Note: the PDK is modified. The flow below ran on IHP SG13G2 with a modified .lib file, in which the cells' delays, pin capacitances and power were randomly rescaled. The results are therefore not those of the original IHP SG13G2. The other PDK files (.lef, .gds, wire RC) are unchanged.

`config.mk`:
```
export PLATFORM = ihp-sg13g2
export DESIGN_NAME = vs_led_pulse_drv
export DESIGN_NICKNAME = d
export VERILOG_FILES = /design/src/rtl/vs_led_pulse_drv.sv
export SDC_FILE = /design/constraint.sdc
export NUM_CORES = 1
export LEC_CHECK = 0
export BUFFER_PORTS_ARGS = -buffer_cell sg13g2_buf_4
export CORE_AREA = 18 18 81 84
export CTS_CLUSTER_SIZE = 8
export DETAILED_ROUTE_END_ITERATION = 8
export DIE_AREA = 0 0 99 102
export GPL_ROUTABILITY_DRIVEN = 0
export LIB_FILES = /design/modified/sg13g2_stdcell_typ_1p20V_25C.lib
export SLEW_MARGIN = 5
export SYNTH_ARGS = -nofsm -noshare
export SYNTH_HDL_FRONTEND = slang
export SYNTH_SLANG_ARGS = --single-unit
export TNS_END_PERCENT = 5
```
`constraint.sdc`:
```
create_clock -name CLK -period 1.6 [get_ports CLK]
set_input_delay 0.16 -clock CLK [delete_from_list [all_inputs] [get_ports CLK]]
set_output_delay 0.16 -clock CLK [all_outputs]
set_load 0.05 [all_outputs]
```
`src/rtl/vs_led_pulse_drv.sv`:
```
// vs_led_pulse_drv: stretches single-cycle event strobes into CE-timed LED blinks with a queued replay
module vs_led_pulse_drv #(
  parameter int CNTR_WIDTH = 4,
  parameter int ON_LEN     = 8,
  parameter int OFF_LEN    = 4,
  parameter int PEND_WIDTH = 3
) (
  input  logic                  CLK,
  input  logic                  RST,
  input  logic                  CE,
  input  logic                  EV_IN,
  input  logic                  CLR_OVF,
  output logic                  LED_OUT,
  output logic                  BUSY,
  output logic [PEND_WIDTH-1:0] PEND,
  output logic                  OVF
);
  typedef enum logic [1:0] {IDLE, ON, GAP} state_t;
  state_t                  state, nxt;
  logic [CNTR_WIDTH-1:0]   cnt, cnt_nxt;
  logic [PEND_WIDTH-1:0]   pend_nxt;
  logic                    on_end, gap_end, has, deq, inc, full, ovf_set;
  always_comb begin
    on_end   = CE && cnt == CNTR_WIDTH'(ON_LEN - 1);
    gap_end  = CE && cnt == CNTR_WIDTH'(OFF_LEN - 1);
    has      = PEND != '0;
    deq      = has && (state == IDLE || (state == GAP && gap_end));
    nxt      = state == IDLE ? (has ? ON : IDLE) :
               state == ON   ? (on_end ? GAP : ON) :
               gap_end       ? (has ? ON : IDLE) : GAP;
    // every phase change restarts the tick count
    cnt_nxt  = nxt != state ? '0 : (CE && state != IDLE) ? cnt + 1'b1 : cnt;
    full     = &PEND;
    inc      = EV_IN && !deq;
    ovf_set  = inc && full;
    pend_nxt = (inc && !full) ? PEND + 1'b1 : (deq && !EV_IN) ? PEND - 1'b1 : PEND;
  end
  always_ff @(posedge CLK or posedge RST) begin
    if (RST) begin
      state   <= IDLE;
      cnt     <= '0;
      PEND    <= '0;
      LED_OUT <= 1'b0;
      BUSY    <= 1'b0;
      OVF     <= 1'b0;
    end else begin
      state   <= nxt;
      cnt     <= cnt_nxt;
      PEND    <= pend_nxt;
      LED_OUT <= nxt == ON;
      BUSY    <= nxt != IDLE;
      OVF     <= ovf_set | (OVF & ~CLR_OVF);
    end
  end
endmodule

```
`ihp-sg13g2_excerpts/config.mk`:
```
# From ihp-sg13g2/config.mk (excerpt)
# The design's config.mk overrides what is set with ?=.
export DONT_USE_CELLS += \
sg13g2_lgcp_1 \
sg13g2_sighold \
sg13g2_slgcp_1 \
sg13g2_dfrbp_2
export IO_PLACER_V ?= Metal2
export IO_PLACER_H ?= Metal3
export CORE_MARGIN ?= 17.5
export PLACE_DENSITY ?= 0.65
export MIN_ROUTING_LAYER    ?= Metal2
export MAX_ROUTING_LAYER    ?= Metal5
```
`ihp-sg13g2_excerpts/tech.lef`:
```
# From ihp-sg13g2/lef/sg13g2_tech.lef (excerpt)
LAYER Metal2
  TYPE ROUTING ;
  DIRECTION VERTICAL ;
  PITCH 0.48 ;
  WIDTH 0.20 ;
END Metal2
LAYER Metal3
  TYPE ROUTING ;
  DIRECTION HORIZONTAL ;
  PITCH 0.42 ;
  WIDTH 0.20 ;
END Metal3
LAYER Metal4
  TYPE ROUTING ;
  DIRECTION VERTICAL ;
  PITCH 0.48 ;
  WIDTH 0.20 ;
END Metal4
LAYER Metal5
  TYPE ROUTING ;
  DIRECTION HORIZONTAL ;
  PITCH 0.42 ;
  WIDTH 0.20 ;
END Metal5
# From ihp-sg13g2/lef/sg13g2_stdcell.lef (excerpt)
SITE CoreSite
  CLASS CORE ;
  SIZE 0.48 BY 3.78 ;
END CoreSite
```
`ihp-sg13g2_excerpts/setRC.tcl`:
```
# From ihp-sg13g2/setRC.tcl (excerpt)
# kohm/um and pF/um, for estimates until the routed wires are extracted.
set_layer_rc -layer Metal2 -resistance 2.53519E-03 -capacitance 1.69121E-04
set_layer_rc -layer Metal3 -resistance 1.54329E-03 -capacitance 1.82832E-04
set_layer_rc -layer Metal4 -resistance 6.31424E-04 -capacitance 1.66454E-04
set_layer_rc -layer Metal5 -resistance 6.84051E-04 -capacitance 8.57431E-05
set_wire_rc -signal -resistance 2.07259E-03 -capacitance 1.73072E-04
set_wire_rc -clock -resistance 2.48603E-03 -capacitance 1.44812E-04
```
`ihp-sg13g2_excerpts/modified/cells.lib`:
```
/* modified .lib: these are not the original PDK's values */
/* An excerpt, not the whole library; the values are the modified ones that the flow read. It holds,
   for a selection of cell families, the type with the most total area after synthesis of the first
   run. Some cells of the worst setup path after synthesis of the first run are included. Delay
   tables are given for some arcs of that path, cut to the rows and columns near its slews and
   loads. Of an arc's conditions, only those that set its delay on the path are kept. Further tables
   are examples, with their first few index points only. Everything else is left out. */
/* /design/modified/sg13g2_stdcell_typ_1p20V_25C.lib (modified) */
library (sg13g2_stdcell_typ_1p20V_25C) {
  delay_model : table_lookup;
  capacitive_load_unit (1,pf);
  leakage_power_unit : "1pW";
  time_unit : "1ns";
  voltage_unit : "1V";
  nom_voltage : 1.2;
  power_lut_template (POWER_7x7ds1) {
    variable_1 : input_transition_time;
    variable_2 : total_output_net_capacitance;
  }
  lu_table_template (TIMING_DELAY_7x7ds1) {
    variable_1 : input_net_transition;
    variable_2 : total_output_net_capacitance;
  }
  power_lut_template (passive_POWER_7x1ds1) {
    variable_1 : input_transition_time;
  }
  cell (sg13g2_a21oi_1) {
    area : 9.072;
    cell_leakage_power : 282.758;
    pin (Y) {
      direction : "output";
      function : "!((A1*A2)+B1)";
    }
    pin (A1) {
      direction : "input";
      capacitance : 0.00322489;
      rise_capacitance : 0.00319493;
      fall_capacitance : 0.00325485;
    }
    pin (A2) {
      direction : "input";
      capacitance : 0.00326295;
      rise_capacitance : 0.00331253;
      fall_capacitance : 0.00321338;
    }
    pin (B1) {
      direction : "input";
      capacitance : 0.00307977;
      rise_capacitance : 0.00315522;
      fall_capacitance : 0.00300434;
    }
  }
  cell (sg13g2_a221oi_1) {
    area : 14.5152;
    pin (Y) {
      direction : "output";
      function : "!((A1*A2)+(B1*B2)+C1)";
      timing () {
        related_pin : "C1";
        timing_sense : negative_unate;
        timing_type : combinational;
        when : "(!A1 * !A2 * B1 * !B2)";
        cell_rise (TIMING_DELAY_7x7ds1) {
          index_1 ("0.0186, 0.0966, 0.174");
          index_2 ("0.001, 0.0234");
          values ( \
            "0.0626605, 0.234722", \
            "0.0919104, 0.267985", \
            "0.112571, 0.301014" \
          );
        }
      }
    }
    pin (A1) {
      direction : "input";
      capacitance : 0.00317421;
      rise_capacitance : 0.00314714;
      fall_capacitance : 0.00320128;
    }
    pin (A2) {
      direction : "input";
      capacitance : 0.00321264;
      rise_capacitance : 0.00326431;
      fall_capacitance : 0.00316098;
    }
    pin (B1) {
      direction : "input";
      capacitance : 0.00312925;
      rise_capacitance : 0.00312034;
      fall_capacitance : 0.00313815;
    }
    pin (B2) {
      direction : "input";
      capacitance : 0.00323203;
      rise_capacitance : 0.00330122;
      fall_capacitance : 0.00316286;
    }
    pin (C1) {
      direction : "input";
      capacitance : 0.00305581;
      rise_capacitance : 0.00313871;
      fall_capacitance : 0.00297292;
    }
  }
  cell (sg13g2_and2_2) {
    area : 10.8864;
    cell_leakage_power : 304.964;
    pin (X) {
      direction : "output";
      function : "(A*B)";
      timing () {
        related_pin : "A";
        timing_sense : positive_unate;
        timing_type : combinational;
        cell_fall (TIMING_DELAY_7x7ds1) {
          index_1 ("0.0186, 0.0966");
          index_2 ("0.001, 0.0468");
          values ( \
            "0.0697202, 0.133796", \
            "0.107872, 0.173003" \
          );
        }
      }
    }
    pin (A) {
      direction : "input";
      capacitance : 0.00220862;
      rise_capacitance : 0.0022121;
      fall_capacitance : 0.00220513;
    }
    pin (B) {
      direction : "input";
      capacitance : 0.0022213;
      rise_capacitance : 0.00227193;
      fall_capacitance : 0.00217068;
    }
  }
  cell (sg13g2_buf_8) {
    area : 23.5872;
    cell_leakage_power : 1191.43;
    pin (X) {
      direction : "output";
      function : "A";
      timing () {
        related_pin : "A";
        timing_sense : positive_unate;
        timing_type : combinational;
        cell_fall (TIMING_DELAY_7x7ds1) {
          index_1 ("0.0186, 0.0966, 0.174");
          index_2 ("0.001, 0.1872");
          values ( \
            "0.0428677, 0.0874371", \
            "0.0681346, 0.113527", \
            "0.0849572, 0.131821" \
          );
        }
      }
    }
    pin (A) {
      direction : "input";
      capacitance : 0.00719526;
      rise_capacitance : 0.00731543;
      fall_capacitance : 0.00707508;
    }
  }
  cell (sg13g2_dfrbpq_1) {
    area : 48.9888;
    cell_leakage_power : 1036.35;
    pin (Q) {
      direction : "output";
      function : "IQ";
      timing () {
        related_pin : "CLK";
        timing_sense : non_unate;
        timing_type : rising_edge;
        cell_fall (TIMING_DELAY_7x7ds1) {
          index_1 ("0.0186, 0.0966");
          index_2 ("0.0234, 0.039, 0.0648");
          values ( \
            "0.173568, 0.202297, 0.249713", \
            "0.204888, 0.23373, 0.281122" \
          );
        }
      }
    }
    pin (CLK) {
      direction : "input";
      capacitance : 0.00354519;
      rise_capacitance : 0.00380077;
      fall_capacitance : 0.00324701;
      internal_power () {
        rise_power (passive_POWER_7x1ds1) {
          index_1 ("0.0186, 0.0966");
          values ( \
            "0.00607574, 0.00586328" \
          );
        }
      }
    }
    pin (D) {
      direction : "input";
      capacitance : 0.00181711;
      rise_capacitance : 0.0018042;
      fall_capacitance : 0.00183004;
    }
    pin (RESET_B) {
      direction : "input";
      capacitance : 0.00651092;
      rise_capacitance : 0.00652364;
      fall_capacitance : 0.00650033;
    }
    ff (IQ,IQN) {
      clear : "RESET_B'";
      clocked_on : "CLK";
      next_state : "D";
    }
  }
  cell (sg13g2_inv_1) {
    area : 5.4432;
    cell_leakage_power : 152.468;
    pin (Y) {
      direction : "output";
      function : "!(A)";
      timing () {
        related_pin : "A";
        timing_sense : negative_unate;
        timing_type : combinational;
        cell_rise (TIMING_DELAY_7x7ds1) {
          index_1 ("0.0186, 0.0966");
          index_2 ("0.001, 0.0234, 0.039");
          values ( \
            "0.0133671, 0.055183, 0.0832891", \
            "0.0258917, 0.0827964, 0.112022" \
          );
        }
      }
    }
    pin (A) {
      direction : "input";
      capacitance : 0.00324022;
      rise_capacitance : 0.0032987;
      fall_capacitance : 0.00318175;
    }
  }
  cell (sg13g2_mux2_1) {
    area : 18.144;
    cell_leakage_power : 394.142;
    pin (X) {
      direction : "output";
      function : "(!S*A0)+(S*A1)";
      timing () {
        related_pin : "S";
        timing_sense : negative_unate;
        timing_type : combinational;
        when : "(A0 * !A1)";
        cell_fall (TIMING_DELAY_7x7ds1) {
          index_1 ("0.0186, 0.0966, 0.174");
          index_2 ("0.001, 0.0234");
          values ( \
            "0.102569, 0.151466", \
            "0.127274, 0.176118", \
            "0.143017, 0.191773" \
          );
        }
      }
    }
    pin (A0) {
      direction : "input";
      capacitance : 0.00283616;
      rise_capacitance : 0.00287947;
      fall_capacitance : 0.00279284;
    }
    pin (A1) {
      direction : "input";
      capacitance : 0.0029423;
      rise_capacitance : 0.00298544;
      fall_capacitance : 0.00289917;
    }
    pin (S) {
      direction : "input";
      capacitance : 0.00515132;
      rise_capacitance : 0.00519852;
      fall_capacitance : 0.00510411;
    }
  }
  cell (sg13g2_nand2_1) {
    area : 7.2576;
    cell_leakage_power : 184.428;
    pin (Y) {
      direction : "output";
      function : "!(A*B)";
      timing () {
        related_pin : "A";
        timing_sense : negative_unate;
        timing_type : combinational;
        cell_rise (TIMING_DELAY_7x7ds1) {
          index_1 ("0.0186, 0.0966, 0.174");
          index_2 ("0.001, 0.0234, 0.039");
          values ( \
            "0.0168113, 0.0642766, 0.096271", \
            "0.0323421, 0.0958396, 0.128975", \
            "0.0400927, 0.120848, 0.157941" \
          );
        }
      }
    }
    pin (A) {
      direction : "input";
      capacitance : 0.00323224;
      rise_capacitance : 0.00327896;
      fall_capacitance : 0.00318553;
    }
    pin (B) {
      direction : "input";
      capacitance : 0.00333549;
      rise_capacitance : 0.00346755;
      fall_capacitance : 0.00320342;
    }
  }
  cell (sg13g2_nor2_1) {
    area : 7.2576;
    cell_leakage_power : 156.725;
    pin (Y) {
      direction : "output";
      function : "!(A+B)";
      timing () {
        related_pin : "A";
        timing_sense : negative_unate;
        timing_type : combinational;
        cell_rise (TIMING_DELAY_7x7ds1) {
          index_1 ("0.0186, 0.0966");
          index_2 ("0.001, 0.0234");
          values ( \
            "0.0234908, 0.0968335", \
            "0.0367419, 0.114262" \
          );
        }
      }
      internal_power () {
        related_pin : "B";
        rise_power (POWER_7x7ds1) {
          index_1 ("0.0186, 0.0966");
          index_2 ("0.001, 0.0234");
          values ( \
            "0.00150292, 0.00178403", \
            "0.00144679, 0.0016136" \
          );
        }
      }
    }
    pin (A) {
      direction : "input";
      capacitance : 0.00282783;
      rise_capacitance : 0.00280133;
      fall_capacitance : 0.00285434;
    }
    pin (B) {
      direction : "input";
      capacitance : 0.00271473;
      rise_capacitance : 0.00278328;
      fall_capacitance : 0.00264617;
    }
  }
  cell (sg13g2_o21ai_1) {
    area : 9.072;
    cell_leakage_power : 217.821;
    pin (Y) {
      direction : "output";
      function : "!((A1+A2)*B1)";
      timing () {
        related_pin : "A1";
        timing_sense : negative_unate;
        timing_type : combinational;
        cell_rise (TIMING_DELAY_7x7ds1) {
          index_1 ("0.0186, 0.0966");
          index_2 ("0.001, 0.0234");
          values ( \
            "0.0481259, 0.161011", \
            "0.0686508, 0.184343" \
          );
        }
      }
      internal_power () {
        related_pin : "B1";
        rise_power (POWER_7x7ds1) {
          index_1 ("0.0186, 0.0966");
          index_2 ("0.001, 0.0234, 0.039");
          values ( \
            "0.00144996, 0.00188966, 0.00188313", \
            "0.00131865, 0.00168758, 0.00172094" \
          );
        }
      }
    }
    pin (A1) {
      direction : "input";
      capacitance : 0.00401214;
      rise_capacitance : 0.00412237;
      fall_capacitance : 0.00390191;
    }
    pin (A2) {
      direction : "input";
      capacitance : 0.00397531;
      rise_capacitance : 0.00419777;
      fall_capacitance : 0.00375286;
    }
    pin (B1) {
      direction : "input";
      capacitance : 0.00381946;
      rise_capacitance : 0.00392655;
      fall_capacitance : 0.00371237;
    }
  }
  cell (sg13g2_or3_1) {
    area : 12.7008;
    cell_leakage_power : 281.642;
    pin (X) {
      direction : "output";
      function : "(A+B+C)";
      timing () {
        related_pin : "C";
        timing_sense : positive_unate;
        timing_type : combinational;
        cell_fall (TIMING_DELAY_7x7ds1) {
          index_1 ("0.0186, 0.0966");
          index_2 ("0.001, 0.0234, 0.039");
          values ( \
            "0.0765952, 0.127405, 0.153522", \
            "0.0960874, 0.14734, 0.173251" \
          );
        }
      }
    }
    pin (A) {
      direction : "input";
      capacitance : 0.00295742;
      rise_capacitance : 0.00296948;
      fall_capacitance : 0.00294537;
    }
    pin (B) {
      direction : "input";
      capacitance : 0.0028815;
      rise_capacitance : 0.00292339;
      fall_capacitance : 0.0028396;
    }
    pin (C) {
      direction : "input";
      capacitance : 0.00273951;
      rise_capacitance : 0.0028493;
      fall_capacitance : 0.00262973;
    }
  }
  cell (sg13g2_xnor2_1) {
    area : 14.5152;
    cell_leakage_power : 317.47;
    pin (Y) {
      direction : "output";
      function : "!(A^B)";
      timing () {
        related_pin : "A";
        timing_sense : non_unate;
        timing_type : combinational;
        cell_rise (TIMING_DELAY_7x7ds1) {
          index_1 ("0.0186, 0.0966");
          index_2 ("0.001, 0.0234, 0.039");
          values ( \
            "0.0511323, 0.17523, 0.259766", \
            "0.0770215, 0.205468, 0.290346" \
          );
        }
      }
    }
    pin (A) {
      direction : "input";
      capacitance : 0.00573423;
      rise_capacitance : 0.00576808;
      fall_capacitance : 0.00570037;
    }
    pin (B) {
      direction : "input";
      capacitance : 0.00519008;
      rise_capacitance : 0.0052118;
      fall_capacitance : 0.00516835;
    }
  }
}
```
The following results are with the modified .lib, not the original.
* Yosys cells after proc, flatten, opt, wreduce, memory -nomap -nowiden
Index checks and enable logic that the tools add are counted.
** Word-level totals
- Bits in registers :: 12
- Latch bits :: 0
- Memory bits (writable) :: 0
- Bits in read-only memories :: 0
- Input port bits :: 5
- Output and inout bits :: 6
- Word-level logic and storage cells :: 47
- Memories :: 0
** Operators by class
- Add/sub/neg operators :: 3
- $mul :: 0
- Div/mod/pow operators :: 0
- Magnitude comparators :: 0
- Eq/ne operators :: 6
- Shifts and indexed selects :: 0
- Multiplexer cells :: 9
- Bitwise gates (word level) :: 3
- Reduce and logical (&&, ||, !) cells :: 20
** Operator list (count)
- logical AND 1 bit :: 9
- two-way mux 2 bit :: 4
- two-way mux 4 bit :: 2
- nonzero test 2 bit :: 4
- two-way mux 3 bit :: 2
- adder 4 x 1 -> 4 bit, second input constant :: 1
- == test 2 x 1 -> 1 bit, second input constant :: 2
- == test 4 x 2 -> 1 bit, second input constant :: 1
- == test 4 x 3 -> 1 bit, second input constant :: 1
- adder 3 x 1 -> 3 bit, second input constant :: 1
- zero test 1 bit :: 3
- AND reduction 3 bit :: 1
- nonzero test 3 bit :: 1
- subtractor 3 x 1 -> 3 bit, second input constant :: 1
- == test 2 bit, second input constant :: 1
- zero test 2 bit :: 1
- != test 2 bit :: 1
- bitwise AND 1 bit :: 1
- logical OR 1 bit :: 1
- two-way mux 1 bit :: 1
- inverter 1 bit :: 1
- bitwise OR 1 bit :: 1

* Depth between registers and ports, before layout
Gate-level depths: netlist of the first run.
- Word-level depth :: 9
- Depth in mapped cells :: 6
- Gate-level depth less buffers :: 5

* Worst setup path after synthesis of the first run
Ideal clock, no wire load.
- Kind :: reg2reg
- Start point :: register PEND[1]
- End point :: register PEND[1]
- Setup time :: 0.117 ns
- Arrival time :: 0.823 ns
- Data required time :: 1.483 ns
- Path slack :: 0.660 ns
- Cell stages (with the launch flop) :: 7
- Path buffers :: 1
- Clock period less this slack :: 0.940 ns
- Path through :: dfrbpq_1 > buf_8 > or3_1 > and2_2 > a21oi_2 > mux2_1 > a221oi_1
** Between the ends
- Cells in the longest elaborated chain, start to end :: 6
- Elaborated cells on any way between the ends :: 13
- Those cells by class :: add/sub: 2; mux: 2; reduce/logical: 9
** RTL lines
- from (decl) :: line 15 : output logic [PEND_WIDTH-1:0] PEND,
- from (signal assigned) :: line 49 : PEND <= pend_nxt;
- branches (longest 6 deep; another with subtractor 3 x 1 -> 3 bit)
Parallel ways; which one is timed is not known. The select of a mux whose other input is x is not followed.
A chain may end at the register's enable or synchronous reset.

* Worst setup path in the final report of the first run
- Start point :: register PEND[2]
- End point :: register PEND[1]
** Between the ends
- Cells in the longest elaborated chain, start to end :: 6
- Elaborated cells on any way between the ends :: 10
- Those cells by class :: mux: 1; reduce/logical: 9
** RTL lines
- nonzero test 3 bit :: line 26 : has = PEND != '0;
- logical AND 1 bit :: line 27 : deq = has && (state == IDLE || (state == GAP && gap_end));
- zero test 1 bit :: line 34 : inc = EV_IN && !deq;
- logical AND 1 bit :: line 34
- logical AND 1 bit :: line 36 : pend_nxt = (inc && !full) ? PEND + 1'b1 : (deq && !EV_IN) ? PEND - 1'b1 : PEND;
- two-way mux 3 bit / nonzero test 2 bit (equally long branches)
Several ways; a longest one is shown, not always the timed one.

* Cells and area after synthesis of the first run, for the excerpt's cell types
** Cells by type
- dfrbpq_1 :: count 11, area of all instances 538.9 um^2
- nor2_1 :: count 12, area of all instances 87.1 um^2
- o21ai_1 :: count 9, area of all instances 81.6 um^2
- a21oi_1 :: count 7, area of all instances 63.5 um^2
- buf_8 :: count 2, area of all instances 47.2 um^2
- a221oi_1 :: count 3, area of all instances 43.5 um^2
- inv_1 :: count 8, area of all instances 43.5 um^2
- xnor2_1 :: count 2, area of all instances 29.0 um^2
- nand2_1 :: count 3, area of all instances 21.8 um^2
- mux2_1 :: count 1, area of all instances 18.1 um^2
- or3_1 :: count 1, area of all instances 12.7 um^2
- and2_2 :: count 1, area of all instances 10.9 um^2
- other types (10) :: count 15, area of all instances 161.4 um^2
- total :: count 75, area of all instances 1159.4 um^2

* Slew, load and delay along the worst setup path after synthesis of the first run
Ideal clock, no wire load.
** Start of the path
- Kind :: reg2reg
- Launch clock arrival :: 0.0000 ns
** Arcs
- dfrbpq_1 :: pins CLK -> Q, edges rise -> fall, slew at the input 0.0000 ns, output load 0.0571 pF, cell delay 0.2280 ns, arrival at the output 0.2280 ns
- buf_8 :: pins A -> X, edges fall -> fall, slew at the input 0.1486 ns, output load 0.0305 pF, cell delay 0.0868 ns, arrival at the output 0.3148 ns
- or3_1 :: pins C -> X, edges fall -> fall, slew at the input 0.0217 ns, output load 0.0113 pF, cell delay 0.1008 ns, arrival at the output 0.4156 ns
- and2_2 :: pins A -> X, edges fall -> fall, slew at the input 0.0414 ns, output load 0.0096 pF, cell delay 0.0930 ns, arrival at the output 0.5086 ns
- a21oi_2 :: pins A2 -> Y, edges fall -> rise, slew at the input 0.0312 ns, output load 0.0181 pF, cell delay 0.1093 ns, arrival at the output 0.6178 ns
- mux2_1 :: pins S -> X, edges rise -> fall, slew at the input 0.1036 ns, output load 0.0030 pF, cell delay 0.1330 ns, arrival at the output 0.7508 ns
- a221oi_1 :: pins C1 -> Y, edges fall -> rise, slew at the input 0.0263 ns, output load 0.0018 pF, cell delay 0.0717 ns, arrival at the output 0.8226 ns
** At the end point
- Arrival time :: 0.8226 ns
- Data required time :: 1.4831 ns
- Path slack :: 0.6605 ns

The following results are with the modified .lib, not the original.
==> flow_summary.yaml, run 1 <==
floorplanning:
  die_w_microns: 99
  tap_cells: 0
  die_height_microns: 102
  dieArea_sq_mm: 0.01010
  row_count: 17
  initial_core_util: 0.2891
  ios: 11
  core-area_sq_mm: 0.004010
cts:
  path_clk_slew_ps: 50
  cts_tree: "built"
  cts-root-buf: "buf_2"
  cts_setup_buffers: 0
  cts_buffers: 3
  cts_resized: 0
  clock_latency_ps: 120
  clkSinkCount: 11
  cts_buffer_depth: 2
  htree_levels: 1
  ctsHoldBuffers: 0
setup_path:
  reg2reg_depth: 5
  worstPathArrival_ps: 930
  crit_path_start_kind: "register"
  crit_type: "reg -> reg"
  crit_fanout: 8
  endpoint_kind: "register"
  worstPathRequired_ps: 1600
placement:
  hpwl_mm: 1.420
  io_buffers: 10
sta:
  tns_ps: 0
  rsz0062_at_grt: "false"
  finClkSkew_ps: 3.016
  fin_crit_sh: 0.5809
  worstMarginPinSlew_ps: 175.1
  max_freq_ghz: 1.076
  setup_viol: 0
  hold_viol_final: 0
  slew-limit-headroom: 0.9302
  slew_violations: 0
  drv_fanout: 0
  fin_crit_ps: 929.5
synthesis:
  synth_xor_xnor_area_share: 0.03756
  seq_area_frac_synth: 0.4648
  syn_nets: 80
  ys_top_cells_by_area: "dfrbpq_1 46%, nor2_1 7.5%, o21ai_1 7.0%"
  synthSimpleGateAreaFrac: 0.1941
  synthFlopType: "dfrbpq_1"
  syn_inst: 75
  synth_top_area_frac: 0.4648
  ys_warn_count: 1
  synth_area_sq_mm: 0.001159
  synth-seq-cells: 11
  synth_comb_area_leader: "simple AND/OR/NAND/NOR gates"
  synth_compound_gate_area_share: 0.1846
  synth.distinct_cells: 22
  syn_area_per_cell_sq_um: 15.46
  synth_area_leader_cell: "dfrbpq_1"
  synthMuxAreaShare: 0.01565
global_routing:
  antenna_found_initial: 0
  grt_max_degree: 9
  gr-usage-all-layers: 0.02847
  grt_overflow: 0
  grt_pass1_vias: 537
  grt_pass1_wl_mm: 2.995
status:
  status: "finished, final reports clean"
finish:
  final_util: 0.3217
  diodes: 0
  layout-drive-gt1-share: 0.1685
  area_growth_pct: 11.27
  n_fill_cell: 277
  final_nets: 95
power_and_ir_drop:
  peakVddDrop_mv: 4.949
  p_leak_nw: 321.8
  powerDensity_mw_per_mm2: 568.2
min_path:
  hold_depth: 2
  hp-class: "in -> reg"
route:
  viasPerCell: 5.966
  dr.pass1.iters: 4
  routed_wl_mm: 1.872
  postRouteAntennaNets: 0
  wire_per_inst_microns: 21.03
  drc: 0
  drt_iter0_markers: 15
  num_vias: 531
flow_run:
  maxCapViolCount: 0
-- synth_stat cells, types with 2 or more instances --
library cell,count
a21oi_1,7
a221oi_1,3
buf_4,2
buf_8,2
dfrbpq_1,11
inv_1,8
nand2_1,3
nand3_1,2
nor2_1,12
nor2b_1,2
nor3_1,3
o21ai_1,9
xnor2_1,2
-- cell families (layout without fill, tap and decap cells) --
family          Yosys count  count (layout)
simple gates             27              27
mux                       1               1
xor+xnor                  3               3
buf+inv                  12              26
flops                    11              11
compound gates           21              21
-- critical path, cell delays in order (launching register included) --
cell	delay, ps
dfrbpq_1	210
or3_1	140
and2_2	100
a21oi_2	130
mux2_1	140
a221oi_1	90
-- state kept, by name (all words and copies together), names as in the netlist --
signal,cells
cnt,4
OVF,1
BUSY,1
state,2
PEND,3
-- power by group --
group | internal, mW | switching, mW
logic | 0.106 | 0.229
registers | 0.257 | 0.0399
clock network | 0.0303 | 0.0705
total | 0.394 | 0.339
-- layout make-up --
cell class | instances | area (sq um) | area share
flip-flops and latches | 11 | 538.9 | 0.4177
multi-input cells | 52 | 500.8 | 0.3882
repair buffers | 14 | 174.2 | 0.1350
inverters | 8 | 43.55 | 0.03376
clock buffers | 3 | 27.22 | 0.02110
clock inverters | 1 | 5.443 | 0.004219
-- path summary, 6_finish.rpt --
kind,start,to,slack [ps]
setup / recovery,PEND[2],PEND[1],670
hold / removal,CLR_OVF,OVF,150
setup reg to reg,PEND[2],PEND[1],670
hold reg to reg,OVF,OVF,230
max in group asynchronous,RST,PEND[0],1140
min in group asynchronous,RST,state[1],250
-- metal layers --
| metal | vias to the layer above | wire, microns | GRT usage |
|---|---|---|---|
| Metal1 | 289 | - | - |
| Metal2 | 232 | 1000 | 0.07334 |
| Metal3 | 10 | 828 | 0.04348 |
| Metal4 | 0 | 43 | 0 |
| Metal5 | - | 0 | 0 |
-- placed cells by master (no fill, tap or decap), drive strengths merged, types with 3 or more instances in the layout --
master,n
nand2,3
nor3,3
nor2,12
inv,9
a221oi,3
o21ai,9
buf,17
dfrbpq,11
a21oi,8
-- metrics by stage --
step | setup slack [ps] | power (mW) | hold WS [ps] | instance area [sq um] | cells
final | 670.5 | 0.7330 | 148.2 | 1290 | 89
after global routing | 585.8 | 0.7983 | 136.1 | 1290 | 89
after CTS | 664.4 | 0.7426 | 141.5 | 1290 | 89
after detailed placement | 668.4 | 0.6373 | 223.6 | 1257 | 85
after global placement | 699.8 | 0.6320 | 223.4 | 1257 | 85
after floorplan | 660.5 | 0.5802 | 222.7 | 1159 | 75
Power figures use the tool's default switching activity.
==> inputs of run 2 (changes only) <==
==> constraint.sdc (replaced) <==
create_clock -name CLK -period 0.8 [get_ports CLK]
set_input_delay 0.08 -clock CLK [delete_from_list [all_inputs] [get_ports CLK]]
set_output_delay 0.08 -clock CLK [all_outputs]
set_load 0.05 [all_outputs]
The following results are with the modified .lib, not the original.
==> flow_summary.yaml, run 2 (same netlist as run 1, synthesis figures left out) <==
sta:
  max_freq_ghz: 1.296
  tns_ps: 0
  slew_violations: 0
  worstMarginPinSlew_ps: 135.0
  hold_viol_final: 0
  setup_viol: 0
  rsz0062_at_grt: "true"
  slew-limit-headroom: 0.9462
  fin_crit_ps: 771.5
  drv_fanout: 0
  fin_crit_sh: 0.9643
  finClkSkew_ps: 5.460
finish:
  n_fill_cell: 273
  largestRegisters: "cnt: 4 flops, PEND: 3 flops, state: 2 flops"
  top_register: "cnt"
  layout-drive-gt1-share: 0.2647
  largest_reg_flops: 4
  diodes: 0
  layout_common_cells: "13 x buf_1, 12 x nor2_1, 10 x buf_4, 9 x inv_1, 9 x o21ai_1"
  area_growth_pct: 21.60
  final_common_cell: "buf_1"
  final_nets: 108
  final_util: 0.3516
setup_path:
  endpoint_kind: "register"
  reg2reg_from: "PEND[2]"
  max_stage_delay_ps: 160
  path_buf_inv: 1
  crit_chain: "or3_1, and2_2, a21oi_2, buf_2, mux2_1, a221oi_1"
  worstPathRequired_ps: 800
  crit_type: "reg -> reg"
  crit_slowest_cell: "dfrbpq_2"
  rrSetupSlack_ps: 30
  crit_fanout: 2
  r2r_end: "PEND[1]"
  worstPathArrival_ps: 770
  crit_path_start_kind: "register"
  reg2reg_depth: 6
  cpLargestDelayFamily: "simple AND/OR/NAND/NOR gates"
cts:
  clkSinkCount: 11
  path_clk_slew_ps: 50
  cts-root-buf: "buf_2"
  cts_buffer_depth: 2
  ctsHoldBuffers: 0
  clock_latency_ps: 110
  htree_levels: 1
  cts_tree: "built"
  cts_buffers: 3
floorplanning:
  initial_core_util: 0.2891
  core-area_sq_mm: 0.004010
  die_height_microns: 102
  die_w_microns: 99
  tap_cells: 0
  row_count: 17
  ios: 11
  dieArea_sq_mm: 0.01010
power_and_ir_drop:
  p_leak_nw: 310.6
  peakVddDrop_mv: 7.521
  powerDensity_mw_per_mm2: 1100
flow_run:
  maxCapViolCount: 0
global_routing:
  grt_overflow: 0
  grt_pass1_wl_mm: 3.520
  gr-usage-all-layers: 0.03066
  grt_max_degree: 9
  antenna_found_initial: 0
  grt_pass1_vias: 583
min_path:
  holdCritStartpoint: "CLR_OVF"
  min_to: "OVF"
  hp-class: "in -> reg"
  hold_depth: 2
placement:
  io_buffers: 10
  hpwl_mm: 1.560
route:
  viasPerCell: 5.510
  num_vias: 562
  dr.pass1.iters: 4
  wire_per_inst_microns: 19.92
  drc: 0
  postRouteAntennaNets: 0
  drt_iter0_markers: 31
  routed_wl_mm: 2.032
status:
  status: "finished, final reports clean"
## run 2: cell types whose count changed in the layout (fill, tap and decap cells not counted)
cell,previous run,this run
buf_1,4,13
buf_2,3,7
a21oi_2,1,2
dfrbpq_1,11,4
a21oi_1,7,6
dfrbpq_2,0,7
## run 2: worst max-delay path by stage
stage / from / end / slack [ps] / cells past startpoint
final: PEND[2] / PEND[1] / 30 / 6
after global routing: cnt[0] / PEND[0] / -40 / 6
after CTS: cnt[1] / PEND[1] / 5 / 6
after detailed placement: cnt[1] / PEND[0] / -10 / 5
after global placement: state[1] / PEND[0] / 10 / 5
after floorplan: PEND[1] / PEND[1] / -90 / 6
## run 2: power breakdown
part           total [mW]  switching [mW]  internal [mW]
combinational       0.787           0.526          0.261
sequential          0.575          0.0498          0.525
clock               0.189           0.128         0.0604
## run 2: area by class of cell
type / instances / area (sq um) / share of cell area
Multi-Input combinational cell: 52 / 506.2 / 0.3591
Sequential cell: 11 / 551.6 / 0.3912
Timing Repair Buffer: 27 / 275.8 / 0.1956
Clock inverter: 1 / 5.443 / 0.003861
Clock buffer: 3 / 27.22 / 0.01931
Inverter: 8 / 43.55 / 0.03089
## run 2: worst register-to-register path: cells and delay by family (launching register included)
kind / cells / stage delay [ps]
AND/OR/NAND/NOR: 2 / 190
flip-flops: 1 / 160
AO/OA/AOI/OAI: 2 / 150
multiplexers: 1 / 110
buffers and inverters: 1 / 60
## run 2: routing by layer
layer   part of all wire  up-vias  wire, microns  track usage
Metal5                 0        -              0            0
Metal4             0.020        0             41            0
Metal3              0.36        9            730      0.04236
Metal2              0.62      237           1261      0.08463
Metal1                 -      316              -            -
## run 2: timing repair
| item | in CTS | in global routing |
|---|---|---|
| setup buffers | 3 | 1 |
| pin swaps | 4 | 4 |
| endpoints found under the hold margin | 0 | 0 |
| endpoints found under the setup margin | 1 | 7 |
| resized for setup | 1 | 5 |
## run 2: stage by stage
| step | std cells | worst slack [ps] | power [mW] | cell area, sq um | hold WS (ps) |
|---|---|---|---|---|---|
| floorplan | 75 | -85.87 | 1.168 | 1167 | 142.7 |
| global placement | 94 | 13.01 | 1.307 | 1332 | 190.0 |
| detailed placement | 94 | -10.80 | 1.323 | 1332 | 196.4 |
| CTS | 101 | 4.727 | 1.536 | 1388 | 77.10 |
| global route | 102 | -41.06 | 1.697 | 1410 | 68.72 |
| finish | 102 | 28.54 | 1.551 | 1410 | 79.87 |
